`config.mk`:
```
export PLATFORM = asap7
export DESIGN_NAME = ps2_key_event_queue
export DESIGN_NICKNAME = d
export VERILOG_FILES = /design/src/rtl/ps2_key_event_queue.sv
export SDC_FILE = /design/constraint.sdc
export NUM_CORES = 1
export LEC_CHECK = 0
export BUFFER_PORTS_ARGS = -buffer_cell BUFx2_ASAP7_75t_R
export CORE_ASPECT_RATIO = 1.2
export CORE_MARGIN = 2
export CORE_UTILIZATION = 30
export CORNER = BC
export DETAILED_ROUTE_END_ITERATION = 6
export SYNTH_ARGS = -nofsm -noshare
export SYNTH_HDL_FRONTEND = slang
export SYNTH_SLANG_ARGS = --single-unit
```
`constraint.sdc`:
```
# times in ps, capacitances in fF
create_clock -name clk32 -period 380 [get_ports clk32]
set_clock_uncertainty 5 [all_clocks]
set_input_delay 57 -clock clk32 [delete_from_list [all_inputs] [get_ports clk32]]
set_output_delay 57 -clock clk32 [all_outputs]
set_load 1 [all_outputs]
```
`src/rtl/ps2_key_event_queue.sv`:
```
// PS/2 Set-2 prefix sequencer (E0/F0/E1) feeding a show-ahead FIFO of 10-bit key events
// {ext, rel, code}. Raises a sticky overflow flag on drops and an irq pulse per queued event.
module ps2_key_event_queue #(
    parameter int unsigned DEPTH_LOG2     = 3,
    parameter logic [15:0] PREFIX_TIMEOUT = 16'd32000
) (
    input  logic                  clk32,
    input  logic                  reset_n,
    input  logic                  code_valid,
    input  logic [7:0]            code_in,
    input  logic                  rd_en,
    output logic                  rd_valid,
    output logic [9:0]            rd_data,
    output logic [DEPTH_LOG2:0]   level,
    output logic                  overflow,
    input  logic                  clr_overflow,
    output logic                  irq
);

    localparam logic [2:0] S_IDLE    = 3'd0;
    localparam logic [2:0] S_EXT     = 3'd1;
    localparam logic [2:0] S_REL     = 3'd2;
    localparam logic [2:0] S_EXT_REL = 3'd3;
    localparam logic [2:0] S_PAUSE   = 3'd4;

    logic [2:0]  state_q, state_d;
    logic [2:0]  skip_q, skip_d;
    logic [15:0] tmo_q, tmo_d;
    logic        push;
    logic [9:0]  push_data;
    logic        is_err;

    assign is_err = (code_in == 8'h00) || (code_in == 8'hFF);

    always_comb begin
        state_d   = state_q;
        skip_d    = skip_q;
        tmo_d     = tmo_q;
        push      = 1'b0;
        push_data = 10'd0;
        if (code_valid) begin
            case (state_q)
                S_IDLE: begin
                    if (code_in == 8'hE0) begin
                        state_d = S_EXT;
                    end else if (code_in == 8'hF0) begin
                        state_d = S_REL;
                    end else if (code_in == 8'hE1) begin
                        state_d = S_PAUSE;
                        skip_d  = 3'd7;
                    end else if (!is_err) begin
                        push      = 1'b1;
                        push_data = {2'b00, code_in};
                    end
                end
                S_EXT: begin
                    if (code_in == 8'hF0) begin
                        state_d = S_EXT_REL;
                    end else if (code_in != 8'hE0) begin
                        state_d   = S_IDLE;
                        push      = !is_err;
                        push_data = {2'b10, code_in};
                    end
                end
                S_REL: begin
                    if (code_in != 8'hF0) begin
                        state_d   = S_IDLE;
                        push      = !is_err;
                        push_data = {2'b01, code_in};
                    end
                end
                S_EXT_REL: begin
                    state_d   = S_IDLE;
                    push      = !is_err;
                    push_data = {2'b11, code_in};
                end
                S_PAUSE: begin
                    // The whole 8-byte pause sequence collapses into a single marker entry.
                    skip_d = skip_q - 3'd1;
                    if (skip_q == 3'd1) begin
                        state_d   = S_IDLE;
                        push      = 1'b1;
                        push_data = {2'b10, 8'hE1};
                    end
                end
                default: state_d = S_IDLE;
            endcase
            tmo_d = (state_d != S_IDLE) ? PREFIX_TIMEOUT : 16'd0;
        end else if (state_q != S_IDLE) begin
            if (tmo_q == 16'd0) begin
                state_d = S_IDLE;
            end else begin
                tmo_d = tmo_q - 16'd1;
            end
        end
    end

    always_ff @(posedge clk32 or negedge reset_n) begin
        if (!reset_n) begin
            state_q <= S_IDLE;
            skip_q  <= 3'd0;
            tmo_q   <= 16'd0;
        end else begin
            state_q <= state_d;
            skip_q  <= skip_d;
            tmo_q   <= tmo_d;
        end
    end

    logic [DEPTH_LOG2:0]   wr_ptr_q, rd_ptr_q;
    logic [9:0]            mem [2**DEPTH_LOG2];
    logic                  empty, full, pop, push_ok, drop;

    assign level    = wr_ptr_q - rd_ptr_q;
    assign empty    = (level == '0);
    // level never exceeds the depth, so its top bit alone marks full.
    assign full     = level[DEPTH_LOG2];
    assign pop      = rd_en && !empty;
    assign push_ok  = push && (!full || pop);
    assign drop     = push && full && !pop;
    assign rd_valid = !empty;
    assign rd_data  = empty ? 10'd0 : mem[rd_ptr_q[DEPTH_LOG2-1:0]];

    always_ff @(posedge clk32) begin
        if (push_ok) begin
            mem[wr_ptr_q[DEPTH_LOG2-1:0]] <= push_data;
        end
    end

    always_ff @(posedge clk32 or negedge reset_n) begin
        if (!reset_n) begin
            wr_ptr_q <= '0;
            rd_ptr_q <= '0;
            overflow <= 1'b0;
            irq      <= 1'b0;
        end else begin
            if (push_ok) wr_ptr_q <= wr_ptr_q + 1'b1;
            if (pop)     rd_ptr_q <= rd_ptr_q + 1'b1;
            if (drop) begin
                overflow <= 1'b1;
            end else if (clr_overflow) begin
                overflow <= 1'b0;
            end
            irq <= push_ok;
        end
    end

endmodule

```
`asap7_excerpts/config.mk`:
```
# Excerpt of asap7/config.mk
# A value set with ?= is a default, which the design's own settings replace.
export DONT_USE_CELLS          = *x1p*_ASAP7* *xp*_ASAP7*
export DONT_USE_CELLS          += SDF* ICG*
export PLACE_DENSITY ?= 0.60
export MIN_ROUTING_LAYER       ?= M2
export MIN_CLK_ROUTING_LAYER   ?= M4
export MAX_ROUTING_LAYER       ?= M7
```
`asap7_excerpts/tech.lef`:
```
# Excerpt of asap7/lef/asap7_tech_1x_201209.lef
LAYER M2
  TYPE ROUTING ;
  DIRECTION HORIZONTAL ;
  WIDTH 0.018 ;
  PITCH 0.045 0.036 ;
END M2
LAYER M3
  TYPE ROUTING ;
  DIRECTION VERTICAL ;
  PITCH 0.036 ;
  WIDTH 0.018 ;
END M3
LAYER M4
  TYPE ROUTING ;
  DIRECTION HORIZONTAL ;
  PITCH 0.048 ;
  WIDTH 0.024 ;
END M4
LAYER M5
  TYPE ROUTING ;
  DIRECTION VERTICAL ;
  PITCH 0.048 ;
  WIDTH 0.024 ;
END M5
LAYER M6
  TYPE ROUTING ;
  DIRECTION HORIZONTAL ;
  PITCH 0.064 ;
  WIDTH 0.032 ;
END M6
LAYER M7
  TYPE ROUTING ;
  DIRECTION VERTICAL ;
  PITCH 0.064 ;
  WIDTH 0.032 ;
  TYPE ROUTING ;
  DIRECTION VERTICAL ;
END M7
# Excerpt of asap7/lef/asap7sc7p5t_28_R_1x_220121a.lef
SITE asap7sc7p5t
  CLASS CORE ;
  SIZE 0.054 BY 0.270 ;
END asap7sc7p5t
```
`asap7_excerpts/setRC.tcl`:
```
# Excerpt of asap7/setRC.tcl
# kohm/um and fF/um, for estimates until the routed wires are extracted.
set_layer_rc -layer M2 -resistance 4.62311E-02 -capacitance 1.84542E-01
set_layer_rc -layer M3 -resistance 3.63251E-02 -capacitance 1.53955E-01
set_layer_rc -layer M4 -resistance 2.03083E-02 -capacitance 1.89434E-01
set_layer_rc -layer M5 -resistance 1.93005E-02 -capacitance 1.71593E-01
set_layer_rc -layer M6 -resistance 1.18619E-02 -capacitance 1.76146E-01
set_layer_rc -layer M7 -resistance 1.25311E-02 -capacitance 1.47030E-01
set_wire_rc -signal -resistance 3.23151E-02 -capacitance 1.73323E-01
set_wire_rc -clock -resistance 5.13971E-02 -capacitance 1.44549E-01
```
`asap7_excerpts/cells.lib`:
```
/* An excerpt, not the whole library; the values are those that the flow read. Cells: for some kinds
   of gate, the type with the most instances after synthesis (run 1). Some cells of the worst setup
   path after layout (run 1) are included. Delay tables are given for some arcs of that path, cut to
   the rows and columns near its slews and loads. Where several tables fit an arc's edges, the
   slowest sets its delay; tables that set no delay on this path are left out. All files have the
   units and conditions of the first. Everything else is left out. */
/* asap7/lib/NLDM/asap7sc7p5t_AO_RVT_FF_nldm_211120.lib.gz */
library (asap7sc7p5t_AO_RVT_FF_nldm_211120) {
  delay_model : table_lookup;
  capacitive_load_unit (1,ff);
  leakage_power_unit : "1pW";
  time_unit : "1ps";
  voltage_unit : "1V";
  nom_temperature : 0;
  nom_voltage : 0.77;
  operating_conditions (PVT_0P77V_0C) {
    process : 1;
    temperature : 0;
    voltage : 0.77;
  }
  cell (AO21x1_ASAP7_75t_R) {
    area : 0.08748;
    leakage_power () {
      value : 82.0151;
    }
    pin (Y) {
      direction : output;
      function : "(A1 * A2) + (B)";
    }
    pin (A1) {
      direction : input;
      capacitance : 0.620008;
      rise_capacitance : 0.620008;
      fall_capacitance : 0.611597;
    }
    pin (A2) {
      direction : input;
      capacitance : 0.634173;
      rise_capacitance : 0.634173;
      fall_capacitance : 0.634001;
    }
    pin (B) {
      direction : input;
      capacitance : 0.634463;
      rise_capacitance : 0.626818;
      fall_capacitance : 0.634463;
    }
  }
}
/* asap7/lib/NLDM/asap7sc7p5t_INVBUF_RVT_FF_nldm_220122.lib.gz */
library (asap7sc7p5t_INVBUF_RVT_FF_nldm_211120) {
  lu_table_template (delay_template_7x7_x1) {
    variable_1 : input_net_transition;
    variable_2 : total_output_net_capacitance;
  }
  cell (BUFx2_ASAP7_75t_R) {
    area : 0.0729;
    pin (Y) {
      direction : output;
      function : "A";
      timing () {
        related_pin : "A";
        timing_sense : positive_unate;
        timing_type : combinational;
        cell_rise (delay_template_7x7_x1) {
          index_1 ("10, 20, 40");
          index_2 ("1.44, 2.88, 5.76");
          values ( \
            "14.375, 16.6819, 20.7855", \
            "17.1077, 19.4002, 23.4934", \
            "20.8177, 23.184, 27.2907" \
          );
        }
      }
    }
    pin (A) {
      direction : input;
      capacitance : 0.577042;
      rise_capacitance : 0.577042;
      fall_capacitance : 0.576706;
    }
  }
  cell (INVx1_ASAP7_75t_R) {
    area : 0.04374;
    leakage_power () {
      value : 32.6162;
    }
    pin (Y) {
      direction : output;
      function : "!A";
    }
    pin (A) {
      direction : input;
      capacitance : 0.683716;
      rise_capacitance : 0.683678;
      fall_capacitance : 0.683716;
    }
  }
}
/* asap7/lib/NLDM/asap7sc7p5t_OA_RVT_FF_nldm_211120.lib.gz */
library (asap7sc7p5t_OA_RVT_FF_nldm_211120) {
  cell (OA211x2_ASAP7_75t_R) {
    area : 0.11664;
    leakage_power () {
      value : 109.87;
    }
    pin (Y) {
      direction : output;
      function : "(A1 * B * C) + (A2 * B * C)";
    }
    pin (A1) {
      direction : input;
      capacitance : 0.541166;
      rise_capacitance : 0.536639;
      fall_capacitance : 0.541166;
    }
    pin (A2) {
      direction : input;
      capacitance : 0.570419;
      rise_capacitance : 0.570067;
      fall_capacitance : 0.570419;
    }
    pin (B) {
      direction : input;
      capacitance : 0.437017;
      rise_capacitance : 0.437017;
      fall_capacitance : 0.430291;
    }
    pin (C) {
      direction : input;
      capacitance : 0.447261;
      rise_capacitance : 0.447261;
      fall_capacitance : 0.439142;
    }
  }
}
/* asap7/lib/NLDM/asap7sc7p5t_SIMPLE_RVT_FF_nldm_211120.lib.gz */
library (asap7sc7p5t_SIMPLE_RVT_FF_nldm_250407) {
  lu_table_template (delay_template_7x7) {
    variable_1 : input_net_transition;
    variable_2 : total_output_net_capacitance;
  }
  cell (AND3x1_ASAP7_75t_R) {
    area : 0.08748;
    pin (Y) {
      direction : output;
      function : "(A * B * C)";
      timing () {
        related_pin : "A";
        timing_sense : positive_unate;
        timing_type : combinational;
        cell_rise (delay_template_7x7) {
          index_1 ("20, 40, 80, 160");
          index_2 ("0.72, 1.44, 2.88");
          values ( \
            "19.8466, 22.4517, 26.9087", \
            "23.2598, 25.891, 30.4629", \
            "28.0943, 30.7526, 35.2763", \
            "34.8629, 37.6854, 42.2992" \
          );
        }
      }
    }
    pin (A) {
      direction : input;
      capacitance : 0.653322;
      rise_capacitance : 0.652422;
      fall_capacitance : 0.653322;
    }
    pin (B) {
      direction : input;
      capacitance : 0.612447;
      rise_capacitance : 0.612447;
      fall_capacitance : 0.601276;
    }
    pin (C) {
      direction : input;
      capacitance : 0.645417;
      rise_capacitance : 0.645417;
      fall_capacitance : 0.633478;
    }
  }
  cell (FAx1_ASAP7_75t_R) {
    area : 0.20412;
    pin (CON) {
      direction : output;
      function : "(!A * !B) + (!A * !CI) + (!B * !CI)";
      timing () {
        related_pin : "CI";
        timing_sense : negative_unate;
        timing_type : combinational;
        when : "(!A * B)";
        cell_rise (delay_template_7x7) {
          index_1 ("20, 40");
          index_2 ("0.72, 1.44, 2.88");
          values ( \
            "17.9819, 21.8717, 29.5052", \
            "23.0376, 27.7676, 35.8551" \
          );
        }
      }
    }
    pin (SN) {
      direction : output;
      function : "(A * B * !CI) + (A * !B * CI) + (!A * B * CI) + (!A * !B * !CI)";
    }
    pin (A) {
      direction : input;
      capacitance : 2.04328;
      rise_capacitance : 2.04328;
      fall_capacitance : 2.0414;
    }
    pin (B) {
      direction : input;
      capacitance : 2.24198;
      rise_capacitance : 2.23871;
      fall_capacitance : 2.24198;
    }
    pin (CI) {
      direction : input;
      capacitance : 1.65129;
      rise_capacitance : 1.64904;
      fall_capacitance : 1.65129;
    }
  }
  cell (NAND2x1_ASAP7_75t_R) {
    area : 0.08748;
    cell_leakage_power : 73.0228;
    leakage_power () {
      value : 73.0228;
    }
    pin (Y) {
      direction : output;
      function : "(!A) + (!B)";
    }
    pin (A) {
      direction : input;
      capacitance : 1.07898;
      rise_capacitance : 1.07898;
      fall_capacitance : 1.04531;
    }
    pin (B) {
      direction : input;
      capacitance : 1.08055;
      rise_capacitance : 1.07894;
      fall_capacitance : 1.08055;
    }
  }
  cell (NAND2x2_ASAP7_75t_R) {
    area : 0.1458;
    pin (Y) {
      direction : output;
      function : "(!A) + (!B)";
      timing () {
        related_pin : "A";
        timing_sense : negative_unate;
        timing_type : combinational;
        cell_rise (delay_template_7x7) {
          index_1 ("10, 20, 40");
          index_2 ("11.52, 23.04");
          values ( \
            "23.0438, 38.3531", \
            "26.515, 41.8539", \
            "33.517, 48.88" \
          );
        }
      }
    }
    pin (A) {
      direction : input;
      capacitance : 2.09909;
      rise_capacitance : 2.09909;
      fall_capacitance : 2.03619;
    }
    pin (B) {
      direction : input;
      capacitance : 2.22176;
      rise_capacitance : 2.21795;
      fall_capacitance : 2.22176;
    }
  }
  cell (XNOR2x2_ASAP7_75t_R) {
    area : 0.16038;
    pin (Y) {
      direction : output;
      function : "(A * B) + (!A * !B)";
      timing () {
        related_pin : "B";
        timing_sense : negative_unate;
        timing_type : combinational;
        when : "!A";
        cell_fall (delay_template_7x7) {
          index_1 ("5, 10");
          index_2 ("1.44, 2.88, 5.76, 11.52");
          values ( \
            "24.56, 27.1547, 31.4057, 38.8004", \
            "25.7601, 28.3497, 32.6001, 39.9901" \
          );
        }
      }
    }
    pin (A) {
      direction : input;
      capacitance : 1.08224;
      rise_capacitance : 1.07583;
      fall_capacitance : 1.08224;
    }
    pin (B) {
      direction : input;
      capacitance : 1.01434;
      rise_capacitance : 1.01434;
      fall_capacitance : 0.918217;
    }
  }
}
/* asap7/lib/NLDM/asap7sc7p5t_SEQ_RVT_FF_nldm_220123.lib */
library (asap7sc7p5t_SEQ_RVT_FF_nldm_220123) {
  cell (DFFHQNx1_ASAP7_75t_R) {
    area : 0.2916;
    leakage_power () {
      value : 150.698;
    }
    pin (QN) {
      direction : output;
      function : "IQN";
    }
    pin (CLK) {
      direction : input;
      capacitance : 0.52201;
      rise_capacitance : 0.517449;
      fall_capacitance : 0.52201;
    }
    pin (D) {
      direction : input;
      capacitance : 0.62135;
      rise_capacitance : 0.62135;
      fall_capacitance : 0.619256;
    }
    ff (IQN,IQNN) {
      clocked_on : "CLK";
      next_state : "!D";
    }
  }
}
```
Word level (Yosys, flattened, before mapping)
Memory sizes are Yosys's and may differ from the RTL's.
Index checks and enable logic that the tools add are counted.
{ "op_classes": {"n_reduce_logical": 23, "mux": 45, "addsub": 5, "eq_ne": 15} }
{ "ops": {"columns": ["op", "count"], "rows": [
  ["10-bit 2-to-1 mux", 5],
  ["10-bit case mux with 5 select lines", 1],
  ["16-bit 2-to-1 mux", 3],
  ["3-bit 2-to-1 mux", 14],
  ["8-bit == test (second input constant)", 4],
  ["8-bit 2-to-1 mux", 4],
  ["16-bit logical NOT", 1],
  ["8-bit inequality test (second input constant)", 2],
  ["16-bit by 1-bit subtractor with 16-bit output (second input constant)", 1],
  ["15-bit 2-to-1 mux", 1],
  ["1-bit 2-to-1 mux", 13],
  ["3-bit case mux with 4 select lines", 1],
  ["9-bit 2-to-1 mux", 1],
  ["4-bit by 1-bit adder with 4-bit output (second input constant)", 2],
  ["8-bit logical NOT", 1],
  ["2-bit inequality test (second input constant)", 4],
  ["2-bit nonzero test", 4],
  ["3-bit by 1-bit == test with 1-bit output (second input constant)", 2],
  ["3-bit by 2-bit == test with 1-bit output (second input constant)", 2],
  ["3-bit case mux with 2 select lines", 1],
  ["3-bit nonzero test", 2],
  ["1-bit case mux with 5 select lines", 1],
  ["5-bit AND reduction", 1],
  ["1-bit logical AND", 4],
  ["8 further kinds", 13]
]} }
{ "word_totals": {"output_inout_bits": 17, "in_bits": 13, "memories": 1, "elab_cells": 96, "regBits": 32, "ram_bits": 80} }
{ "memory_table": {"columns": ["memory", "words", "width", "read_ports", "rd_clocked_by_memory_dff", "wr", "line", "rtl"], "rows": [
  ["mem", 8, 10, 1, 0, 1, "111", "logic [9:0] mem [2**DEPTH_LOG2];"]
]} }

Longest topological paths before layout
Gate-level depths: netlist (run 1).
{ "logic_depth": {"word_depth": 11, "mapped_depth": 13} }

Worst setup path after synthesis (run 1)
Ideal clock, no wire load.
{ "synth_path": {"kind": "register to register", "from": "reg rd_ptr_q[1]", "to": "mem mem[3][1]", "path_stages_with_launch": 13, "t_arrival_ps": 312.0, "t_required_ps": 359.9, "synth_period_minus_slack_ps": 332.1, "path_buffers": 3, "setup_slack_ps": 47.9, "cell_sequence": "DFFASRHQNx1 INVx1 BUFx2 FAx1 FAx1 XOR2x2 XNOR2x2 OR2x2 BUFx2 AND4x1 BUFx2 AND4x1 AO21x2"} }
{ "synth_between": {"elab_chain_len": 8} }
{ "synth_rtl": {"columns": ["element", "line", "rtl"], "rows": [
  ["start, declared", "110", "logic [DEPTH_LOG2:0] wr_ptr_q, rd_ptr_q;"],
  ["start signal, assigned", "138", "if (pop) rd_ptr_q <= rd_ptr_q + 1'b1;"],
  ["4-bit subtractor *", "114", "assign level = wr_ptr_q - rd_ptr_q;"],
  ["4-bit logical NOT", "115", "assign empty = (level == '0);"],
  ["1-bit logical NOT", "118", "assign pop = rd_en && !empty;"],
  ["1-bit logical AND", "118", null],
  ["1-bit logical OR *", "119", "assign push_ok = push && (!full || pop);"],
  ["1-bit logical AND *", "119", null],
  ["1-bit 2-to-1 mux *", "125", "if (push_ok) begin"],
  ["1-bit 2-to-1 mux (not written as such) *", "126", "mem[wr_ptr_q[DEPTH_LOG2-1:0]] <= push_data;"],
  ["end, declared", "111", null]
]} }
Mark *: on every way between the ends. The rest lies on a longest branch, timed or not.

Worst setup path after layout (run 1)
{ "layout_path": {"from": "reg rd_ptr_q[0]", "to": "out rd_data[1]"} }
{ "layout_between": {"elab_chain_len": 3} }
{ "layout_rtl": {"columns": ["element", "line", "rtl"], "rows": [
  ["4-bit subtractor", "114", null],
  ["4-bit logical NOT", "115", null],
  ["10-bit 2-to-1 mux *", "122", "assign rd_data = empty ? 10'd0 : mem[rd_ptr_q[DEPTH_LOG2-1:0]];"],
  ["end, declared", "13", "output logic [9:0] rd_data,"]
]} }
Marks and branches as above.

The excerpt's cells in the synthesized netlist (run 1)
{ "synth_cells_by_type": {"columns": ["cell", "count", "total_area_um2"], "rows": [
  ["DFFHQNx1", 80, 23.328],
  ["INVx1", 74, 3.237],
  ["AO21x1", 58, 5.074],
  ["OA211x2", 55, 6.415],
  ["NAND2x1", 54, 4.724],
  ["AND3x1", 53, 4.636],
  ["BUFx2", 35, 2.552],
  ["XNOR2x2", 10, 1.604],
  ["NAND2x2", 7, 1.021],
  ["FAx1", 2, 0.408],
  ["types not in the excerpt (31)", 262, 37.995],
  ["total", 690, 90.994]
]} }

Worst setup path after layout (run 1), arc by arc
Extracted parasitics: loads include the wires, and delays are computed at the effective capacitance, not at the whole load.
{ "layout_launch": {"kind": "register to output", "launch_clk_at_ps": 51.0} }
{ "layout_path_arcs": {"columns": ["cell", "pins", "edge_in_out", "wire_delay_in_ps", "input_transition_ps", "load_fF", "cell_delay_ps"], "rows": [
  ["DFFASRHQNx1", "CLK to QN", "rise to fall", 0.0, 25.4, 2.28, 49.5],
  ["INVx1", "A to Y", "fall to rise", 0.2, 24.2, 2.88, 17.1],
  ["AND2x2", "A to Y", "rise to rise", 0.2, 22.6, 1.72, 18.2],
  ["FAx1", "CI to CON", "rise to fall", 0.1, 9.5, 1.68, 16.3],
  ["FAx1", "CI to CON", "fall to rise", 0.1, 32.4, 1.19, 24.0],
  ["XOR2x2", "B to Y", "rise to rise", 0.1, 33.7, 1.17, 30.9],
  ["XNOR2x2", "B to Y", "rise to fall", 0.1, 8.5, 3.52, 28.8],
  ["NAND2x2", "A to Y", "fall to rise", 0.3, 14.2, 11.99, 23.7],
  ["AND3x1", "A to Y", "rise to rise", 2.4, 44.4, 1.61, 26.9],
  ["BUFx2", "A to Y", "rise to rise", 0.3, 15.1, 1.35, 15.6]
]} }
{ "layout_capture": {"t_arrival_ps": 305.7, "t_required_ps": 318.0, "setup_slack_ps": 12.3} }

==> reports/qor.txt, run 1 <==
global-route wire length before repair = 3010 µm
CP Launch Type = flip-flop
flops & latches, synth = 112
Total Wirelength = 1950 µm
setup violators final = 0
vias per std cell = 7.25
Synth Cell Area = 91.0 µm²
Commonest cells post-synth = DFFHQNx1 (80), INVx1 (74), AO21x1 (58)
gr usage total = 5.14%
Synth area leader = DFFHQNx1
hpwl dp = 1390 µm
share of power burned in the clock network = 11.1%
Root Driver = BUFx4
Setup Crit Path Kind = reg2out
diodes inserted = 0
pre-CTS WS = 47.2 ps
Clk Latency, worst-skew pair = 53 ps
Cell variety after synth = 41
count leader, synth = DFFHQNx1
outcome = completed
Post-synth ARST share = 28.6%
Tightest Pin Transition = 172 ps
antenna-violating nets left = 0
Placer Congestion = 0.555
Lkg Pwr = 54.1 nW
crit path max fanout = 13
Die Wd = 19.9 µm
Iter 0 DRT Violations = 203
Gate Count Post-Synth = 690
reg2reg end = mem[6][6]
RSZ-0062 raised after global routing = no
fmax = 2720 MHz
# rows = 70
Final Max Tran Viols = 0
pwr/cell area = 26600 nW/µm²
WL per Instance = 2.26 µm
Post-CTS Setup Inserts = 0
core region area = 299 µm²
register area share after synthesis = 39.0%
CTS tree = built
Synth area leaders = DFFHQNx1 (26%), DFFASRHQNx1 (13%), OA211x2 (7.1%), AO21x1 (5.6%), OAI21x1 (5.4%)
share of power burned in registers = 35.7%
CP Data Required Time = 318 ps
pin count of the biggest net entering global routing = 82
Reg2Reg Depth = 10
share of layout cells above drive strength 1 = 25.7%
drt pass-1 iters = 4
Syn Area/Cell = 0.132 µm²
total number of vias = 6245
R2R setup slack = 37 ps
Critical Path AT = 306 ps
Port-buffer cells = 29
period utilization = 96.8%
relative max-transition margin = 46.1%
DRC = 0
P_sw = 0.00102 W
maximum buffer depth of the clock tree = 2
Syn. warnings = 1
final net count = 731
effective utilization at floorplan = 30.4%
Synth top area share = 25.6%
Sw Share = 39.6%
logic gate share of total power = 53.3%
clk sink count = 112
VDD IR-drop max = 0.00659 V
Fin. Hold Viols = 0
Critical R2R Launch = rd_ptr_q[0]
maxcap violations = 0
Primary FF master, synth = DFFHQNx1
Hold WC Path Type = in2async
grt ovf = 0
minimum clock period = 368 ps
internal power = 0.00156 W
Die Y = 23.1 µm
vias in the first global route = 5595
post-route setup slack = 12.3 ps
Setup crit end kind = primary output
Final TNS setup = 0 ps
Area growth syn-to-layout = 6.57%
H-tree depth = 3
clk slew on worst S/H paths = 26 ps
die area = 459 µm²
I/O Pins = 30
cts bufs inserted = 9
## power by group through the flow
stage                     sequential (W)  combinational, W  clock, W
final                           0.000922           0.00137  0.000285
after global routing            0.000935           0.00145  0.000302
after CTS                       0.000923           0.00138  0.000289
after detailed placement        0.000942           0.00137         0
after global placement          0.000941           0.00137         0
after floorplan                 0.000924           0.00118         0
## stage by stage
step	total power [W]	utilization (%)	instances	cell area [µm²]	hold WS, ps
after floorplan	0.00210	-	721	92.3	30.2
after global placement	0.00231	31.5	845	94.3	31.0
after detailed placement	0.00232	31.5	845	94.3	31.3
after CTS	0.00259	32.4	861	97.0	11.4
after global routing	0.00269	32.4	861	97.0	9.90
final	0.00258	32.4	861	97.0	10.5
## layout by cell type (no fill, tap or decap), drive strengths merged
cell type,netlist,final
AND2,14,14
AND3,54,54
AND4,18,18
AND5,9,9
AO21,72,72
AO221,1,1
AO32,1,1
AO33,1,1
AOI21,35,35
AOI211,1,1
AOI22,3,3
BUF,54,49
CKINVDC,0,3
DFFASRHQN,32,32
DFFHQN,80,80
FA,2,2
INV,74,76
NAND2,61,61
NAND3,4,4
NOR2,9,9
OA21,13,13
OA211,55,55
OA22,1,1
OAI21,42,42
OR2,6,6
OR3,27,27
OR4,4,4
OR5,1,1
TIEHI,1,32
XNOR2,11,11
XOR2,4,4
## worst max-delay path: stages, from the launching register on
cell,delay (ps)
DFFASRHQNx1,49
INVx1,17
AND2x2,18
FAx1,16
FAx1,24
XOR2x2,31
XNOR2x2,29
NAND2x2,24
AND3x1,27
BUFx2,16
## final cells by class
class,count,area [µm²]
fill,1414,202
multi-input combinational,449,47.2
sequential,112,35.5
tap,140,4.08
inverter,74,3.24
timing repair buffer,38,3.02
clock buffer,11,1.43
tie,32,1.40
clock inverter,5,1.20
## timing repair
item                       4_1_cts  5_1_grt
gates resized for setup          1        0
hold endpoints to repair         0        0
hold buffers                     0        0
setup endpoints to repair       10        0
## flip-flops by register name, summed over array words and instances, names as in the netlist
register	count
mem	80
tmo_q	16
rd_ptr_q	4
wr_ptr_q	4
skip_q	3
state_q	3
irq	1
overflow	1
## how the worst max path moves through the flow
stage                           start         end  cells past startpoint
after floorplan           rd_ptr_q[1]   mem[3][1]                     12
after global placement     code_in[1]   mem[5][7]                      8
after detailed placement  rd_ptr_q[0]   mem[6][5]                     10
after CTS                 rd_ptr_q[0]  rd_data[3]                      9
after global routing      rd_ptr_q[0]  rd_data[3]                      9
final                     rd_ptr_q[0]  rd_data[1]                      9
## per-layer routing
metal	vias to the layer above	track usage [%]	routed length, µm
M1	2409	-	-
M2	3570	11.9	783
M3	239	10.8	1000
M4	25	1.03	130
M5	2	1.10	30
M6	0	0	0
M7	-	0	0
## cell families (layout without fill, tap and decap cells)
group	Yosys count	after routing	synth area share, %
AOI/OAI and AO/OA	225	225	26.8
and+or+nand+nor	207	207	21.8
buffers and inverters	128	128	9.25
DFF	112	112	39.0
xor gates and xnor gates	15	15	2.66
adders and majority gates	2	2	0.449
other	1	32	0.0481
No activity file was read; power rests on OpenSTA's default activity.
==> inputs of run 2 (changes only) <==
--- a/config.mk
+++ b/config.mk
@@ -11,6 +11,7 @@
 export CORE_UTILIZATION = 30
 export CORNER = BC
 export DETAILED_ROUTE_END_ITERATION = 6
+export MAX_ROUTING_LAYER = M5
 export SYNTH_ARGS = -nofsm -noshare
 export SYNTH_HDL_FRONTEND = slang
 export SYNTH_SLANG_ARGS = --single-unit
==> reports/qor.txt, run 2 (synthesized netlist as in run 1, its figures left out) <==
effective utilization at floorplan = 30.4% (unchanged)
total number of vias = 6204 (was 6245)
outcome = completed (unchanged)
design area = 96.7 µm² (was 97.0 µm²)
antenna-violating nets left = 0 (unchanged)
# hold bufs at CTS = 0 (unchanged)
Most common cell on crit path = FAx1 (unchanged)
hpwl dp = 1390 µm (about the same)
Hold WC Path Type = in2async (unchanged)
CP Cell Sequence = INVx1, AND2x2, FAx1, FAx1, XOR2x2, XNOR2x2, NAND2x2, AND3x1, BUFx2 (unchanged)
Final Core Density = 32.4% (about the same)
pwr/cell area = 26500 nW/µm² (was 26600 nW/µm²)
pre-CTS WS = 48.2 ps (was 47.2 ps)
post-route setup slack = 11.3 ps (was 12.3 ps)
# placed instances = 845 (unchanged)
diodes inserted = 0 (unchanged)
relative max-transition margin = 47.9% (was 46.1%)
commonest non-fill, non-tap cells in the layout = DFFHQNx1 (80), INVx1 (74), AO21x1 (58), OA211x2 (55) (unchanged)
gr usage total = 6.58% (was 5.14%)
CP Launch Type = flip-flop (unchanged)
Port-buffer cells = 29 (unchanged)
most common cell after layout, fill and taps aside = DFFHQNx1 (unchanged)
R2R setup slack = 38 ps (was 37 ps)
final net count = 731 (unchanged)
Lkg Pwr = 54.0 nW (was 54.1 nW)
Critical Path AT = 307 ps (was 306 ps)
vias per std cell = 7.21 (was 7.25)
Final Max Tran Viols = 0 (unchanged)
I/O Pins = 30 (unchanged)
minimum clock period = 369 ps (was 368 ps)
global-route wire length before repair = 2970 µm (was 3010 µm)
WL per Instance = 2.25 µm (was 2.26 µm)
DRC = 0 (unchanged)
VDD IR-drop max = 0.00754 V (was 0.00659 V)
Placer Congestion = 0.608 (was 0.555)
Post-CTS Setup Inserts = 0 (unchanged)
drt pass-1 iters = 4 (unchanged)
Setup Crit Path Kind = reg2out (unchanged)
Fin. Hold Viols = 0 (unchanged)
Cell Count, Final, Fillers Out = 861 (unchanged)
Clk Latency, worst-skew pair = 52 ps (was 53 ps)
grt ovf = 0 (unchanged)
Total Wirelength = 1940 µm (was 1950 µm)
critical path's slowest cell = DFFASRHQNx1 (unchanged)
die area = 459 µm² (unchanged)
share of layout cells above drive strength 1 = 25.7% (unchanged)
Die Wd = 19.9 µm (unchanged)
Iter 0 DRT Violations = 187 (was 203)
Final TNS setup = 0 ps (unchanged)
setup violators final = 0 (unchanged)
Tightest Pin Transition = 167 ps (was 172 ps)
cell family with the largest share of critical-path delay = simple AND/OR/NAND/NOR gates (unchanged)
CTS tree = built (unchanged)
maxcap violations = 0 (unchanged)
worst path bufs/invs = 2 (unchanged)
maximum buffer depth of the clock tree = 2 (unchanged)
# rows = 70 (unchanged)
pin count of the biggest net entering global routing = 82 (unchanged)
post_cts resized = 1 (unchanged)
cts bufs inserted = 9 (unchanged)
period utilization = 97.0% (was 96.8%)
vias in the first global route = 5525 (was 5595)
crit path max fanout = 13 (unchanged)
Die Y = 23.1 µm (unchanged)
Setup crit end kind = primary output (unchanged)
H-tree depth = 3 (unchanged)
max reg flops = 80 (unchanged)
core region area = 299 µm² (unchanged)
Root Driver = BUFx4 (unchanged)
RSZ-0062 raised after global routing = no (unchanged)
fmax = 2710 MHz (was 2720 MHz)
Placed Area = 94.3 µm² (unchanged)
CP Data Required Time = 318 ps (about the same)
clk sink count = 112 (unchanged)
critical path's largest stage delay = 49 ps (about the same)
Area growth syn-to-layout = 6.31% (was 6.57%)
clk slew on worst S/H paths = 25 ps (was 26 ps)
## run 2: power breakdown
part	switching [W]	total, W	internal (W)
clock	0.000165	0.000273	0.000108
combinational	0.000698	0.00137	0.000674
sequential	0.000148	0.000921	0.000773
## run 2: metrics by stage
| step | total power (W) | hold WS (ps) |
|---|---|---|
| after floorplan | 0.00210 | 30.2 |
| after global placement | 0.00231 | 31.1 |
| after detailed placement | 0.00231 | 31.3 |
| after CTS | 0.00258 | 12.1 |
| after global routing | 0.00267 | 11.6 |
| final | 0.00257 | 11.7 |
## run 2: worst paths after layout
kind / start / depth (start not counted) / end
hold reg to reg: mem[5][0] / 1 / mem[5][0]
min in group clk32: clr_overflow / 3 / overflow
setup / recovery: rd_ptr_q[0] / 9 / rd_data[2]
setup reg to reg: rd_ptr_q[0] / 10 / mem[0][2]
max in group asynchronous: reset_n / 1 / wr_ptr_q[1]
hold / removal: reset_n / 1 / tmo_q[15]
## run 2: routing by layer
layer	vias to the layer above	global-route usage, %	wire length, µm
M1	2409	-	-
M2	3529	11.9	785
M3	240	10.4	992
M4	26	0.983	125
M5	0	1.20	31
M6	0	-	0
M7	-	-	0
## run 2: final cells by class
| class | count | area (µm²) |
|---|---|---|
| inverter | 74 | 3.24 |
| fill | 1415 | 202 |
| sequential | 112 | 35.5 |
| tap | 140 | 4.08 |
| clock buffer | 11 | 1.43 |
| clock inverter | 5 | 0.962 |
| multi-input combinational | 449 | 47.2 |
| tie | 32 | 1.40 |
| timing repair buffer | 38 | 3.02 |
==> inputs of run 3 (changes only) <==
--- a/config.mk
+++ b/config.mk
@@ -8,10 +8,11 @@
 export BUFFER_PORTS_ARGS = -buffer_cell BUFx2_ASAP7_75t_R
 export CORE_ASPECT_RATIO = 1.2
 export CORE_MARGIN = 2
-export CORE_UTILIZATION = 30
+export CORE_UTILIZATION = 43
 export CORNER = BC
 export DETAILED_ROUTE_END_ITERATION = 6
 export MAX_ROUTING_LAYER = M5
+export SETUP_SLACK_MARGIN = 30.0
 export SYNTH_ARGS = -nofsm -noshare
 export SYNTH_HDL_FRONTEND = slang
 export SYNTH_SLANG_ARGS = --single-unit
==> reports/qor.txt, run 3 (synthesized netlist as in run 1, its figures left out) <==
outcome = completed (unchanged)
Setup crit end kind = primary output (unchanged)
crit path max fanout = 6 (was 13)
# hold bufs at CTS = 0 (unchanged)
Iter 0 DRT Violations = 235 (was 187)
Cell Count, Final, Fillers Out = 847 (was 861)
hpwl dp = 1380 µm (was 1390 µm)
maximum buffer depth of the clock tree = 2 (unchanged)
most common cell after layout, fill and taps aside = DFFHQNx1 (unchanged)
Hold WC Path Type = in2async (unchanged)
CTS tree = built (unchanged)
worst path bufs/invs = 2 (unchanged)
H-tree depth = 3 (unchanged)
Reg2Reg Depth = 10 (unchanged)
CP Data Required Time = 318 ps (about the same)
CP Launch Type = flip-flop (unchanged)
drt pass-1 iters = 4 (unchanged)
core region area = 206 µm² (was 299 µm²)
Lkg Pwr = 54.8 nW (was 54.0 nW)
gr usage total = 9.13% (was 6.58%)
share of power burned in the clock network = 9.0% (was 10.6%)
maxcap violations = 0 (unchanged)
internal power = 0.00156 W (about the same)
Sw Share = 39.6% (was 39.4%)
P_sw = 0.00103 W (was 0.00101 W)
die area = 344 µm² (was 459 µm²)
total number of vias = 6334 (was 6204)
cell family with the largest share of critical-path delay = XOR/XNOR gates (was simple AND/OR/NAND/NOR gates)
Port-buffer cells = 29 (unchanged)
relative max-transition margin = 51.1% (was 47.9%)
R2R setup slack = 38 ps (about the same)
setup violators final = 0 (unchanged)
Root Driver = BUFx4 (unchanged)
clk slew on worst S/H paths = 24 ps (was 25 ps)
post-route setup slack = 31.5 ps (was 11.3 ps)
final net count = 741 (was 731)
Tightest Pin Transition = 157 ps (was 167 ps)
reg2reg end = mem[4][2] (was mem[0][2])
grt ovf = 0 (unchanged)
max reg flops = 80 (unchanged)
VDD IR-drop max = 0.00626 V (was 0.00754 V)
Critical Path AT = 286 ps (was 307 ps)
fmax = 2870 MHz (was 2710 MHz)
minimum clock period = 348 ps (was 369 ps)
Final Max Tran Viols = 0 (unchanged)
clk sink count = 112 (unchanged)
Die Y = 19.9 µm (was 23.1 µm)
WL per Instance = 2.33 µm (was 2.25 µm)
DRC = 0 (unchanged)
share of power burned in registers = 35.5% (was 35.9%)
Clk Latency, worst-skew pair = 52 ps (about the same)
antenna-violating nets left = 0 (unchanged)
Layout fillers = 1060 (was 1415)
diodes inserted = 0 (unchanged)
vias per std cell = 7.48 (was 7.21)
pwr/cell area = 26800 nW/µm² (was 26500 nW/µm²)
Area growth syn-to-layout = 5.91% (was 6.31%)
Final TNS setup = 0 ps (unchanged)
Critical R2R Launch = rd_ptr_q[0] (unchanged)
Setup Crit Path Kind = reg2out (unchanged)
critical path's slowest cell = DFFASRHQNx1 (unchanged)
Power, Total = 0.00259 W (was 0.00257 W)
commonest non-fill, non-tap cells in the layout = DFFHQNx1 (80), INVx1 (73), AO21x1 (58), OA211x2 (55) (was DFFHQNx1 (80), INVx1 (74), AO21x1 (58), OA211x2 (55))
effective utilization at floorplan = 44.1% (was 30.4%)
logic gate share of total power = 55.5% (was 53.5%)
Die Wd = 17.3 µm (was 19.9 µm)
WHS = 11.1 ps (was 11.7 ps)
share of layout cells above drive strength 1 = 26.8% (was 25.7%)
pre-CTS WS = 42.0 ps (was 48.2 ps)
critical path's largest stage delay = 49 ps (about the same)
# rows = 58 (was 70)
Most common cell on crit path = FAx1 (unchanged)
I/O Pins = 30 (unchanged)
# placed instances = 824 (was 845)
pin count of the biggest net entering global routing = 82 (unchanged)
period utilization = 91.7% (was 97.0%)
Placer Congestion = 0.600 (was 0.608)
vias in the first global route = 5769 (was 5525)
global-route wire length before repair = 3070 µm (was 2970 µm)
cts bufs inserted = 9 (unchanged)
CP Cell Sequence = INVx2, AND2x4, FAx1, FAx1, XOR2x2, XNOR2x2, NAND2x2, AND3x1, BUFx3 (was INVx1, AND2x2, FAx1, FAx1, XOR2x2, XNOR2x2, NAND2x2, AND3x1, BUFx2)
RSZ-0062 raised after global routing = yes (was no)
Total Wirelength = 1980 µm (was 1940 µm)
Fin. Hold Viols = 0 (unchanged)
## run 3: cell count changes in the layout (fill, tap and decap cells not counted), moves of 2 or more
cell | before | now
BUFx3 | 7 | 23
INVx4 | 0 | 2
INVx3 | 1 | 3
BUFx2 | 30 | 21
## run 3: worst max path at each step
stage,startpoint,endpoint,slack [ps],cells after the start
after floorplan,rd_ptr_q[1],mem[3][1],48,12
after global placement,rd_ptr_q[0],mem[1][6],45,10
after detailed placement,rd_ptr_q[0],mem[1][6],42,10
after CTS,rd_ptr_q[0],rd_data[3],26,9
after global routing,rd_ptr_q[0],rd_data[3],21,9
final,rd_ptr_q[0],rd_data[3],32,9
## run 3: routing by layer
layer / wire length (µm) / share of wire (%) / GRT usage, %
M4: 129 / 6.5 / 1.34
M5: 56 / 2.8 / 2.22
M2: 778 / 39 / 15.4
M6: 0 / 0 / -
M3: 1010 / 51 / 14.9
M7: 0 / 0 / -
## run 3: layout make-up
| cell class | instances | area (µm²) | share of cell area (%) |
|---|---|---|---|
| tie | 32 | 1.40 | 1.45 |
| multi-input combinational | 450 | 47.4 | 49.1 |
| timing repair buffer | 47 | 3.98 | 4.13 |
| inverter | 74 | 3.25 | 3.37 |
| sequential | 112 | 35.5 | 36.8 |
| clock inverter | 6 | 0.510 | 0.530 |
| tap | 116 | 3.38 | 3.51 |
| clock buffer | 10 | 1.04 | 1.07 |
## run 3: timing repair
item                                    in CTS  in global routing
setup buffers                                4                  2
gates cloned                                 1                  0
endpoints found under the setup margin      11                 18
gates resized for setup                      8                  4
endpoints found under the hold margin        0                  0
pin swaps                                   10                  6
## run 3: metrics by stage
step | utilization [%] | area (µm²)
2_1_floorplan | - | 92.3
3_3_place_gp | 45.5 | 93.9
3_5_place_dp | 45.5 | 93.9
4_1_cts | 46.6 | 96.1
5_1_grt | 46.7 | 96.4
6_report | 46.7 | 96.4
## run 3: power by group through the flow
stage | clock (W) | sequential (W) | combinational, W
after floorplan | 0 | 0.000924 | 0.00118
after global placement | 0 | 0.000938 | 0.00136
after detailed placement | 0 | 0.000942 | 0.00137
after CTS | 0.000235 | 0.000920 | 0.00142
after global routing | 0.000246 | 0.000932 | 0.00151
final | 0.000232 | 0.000919 | 0.00144
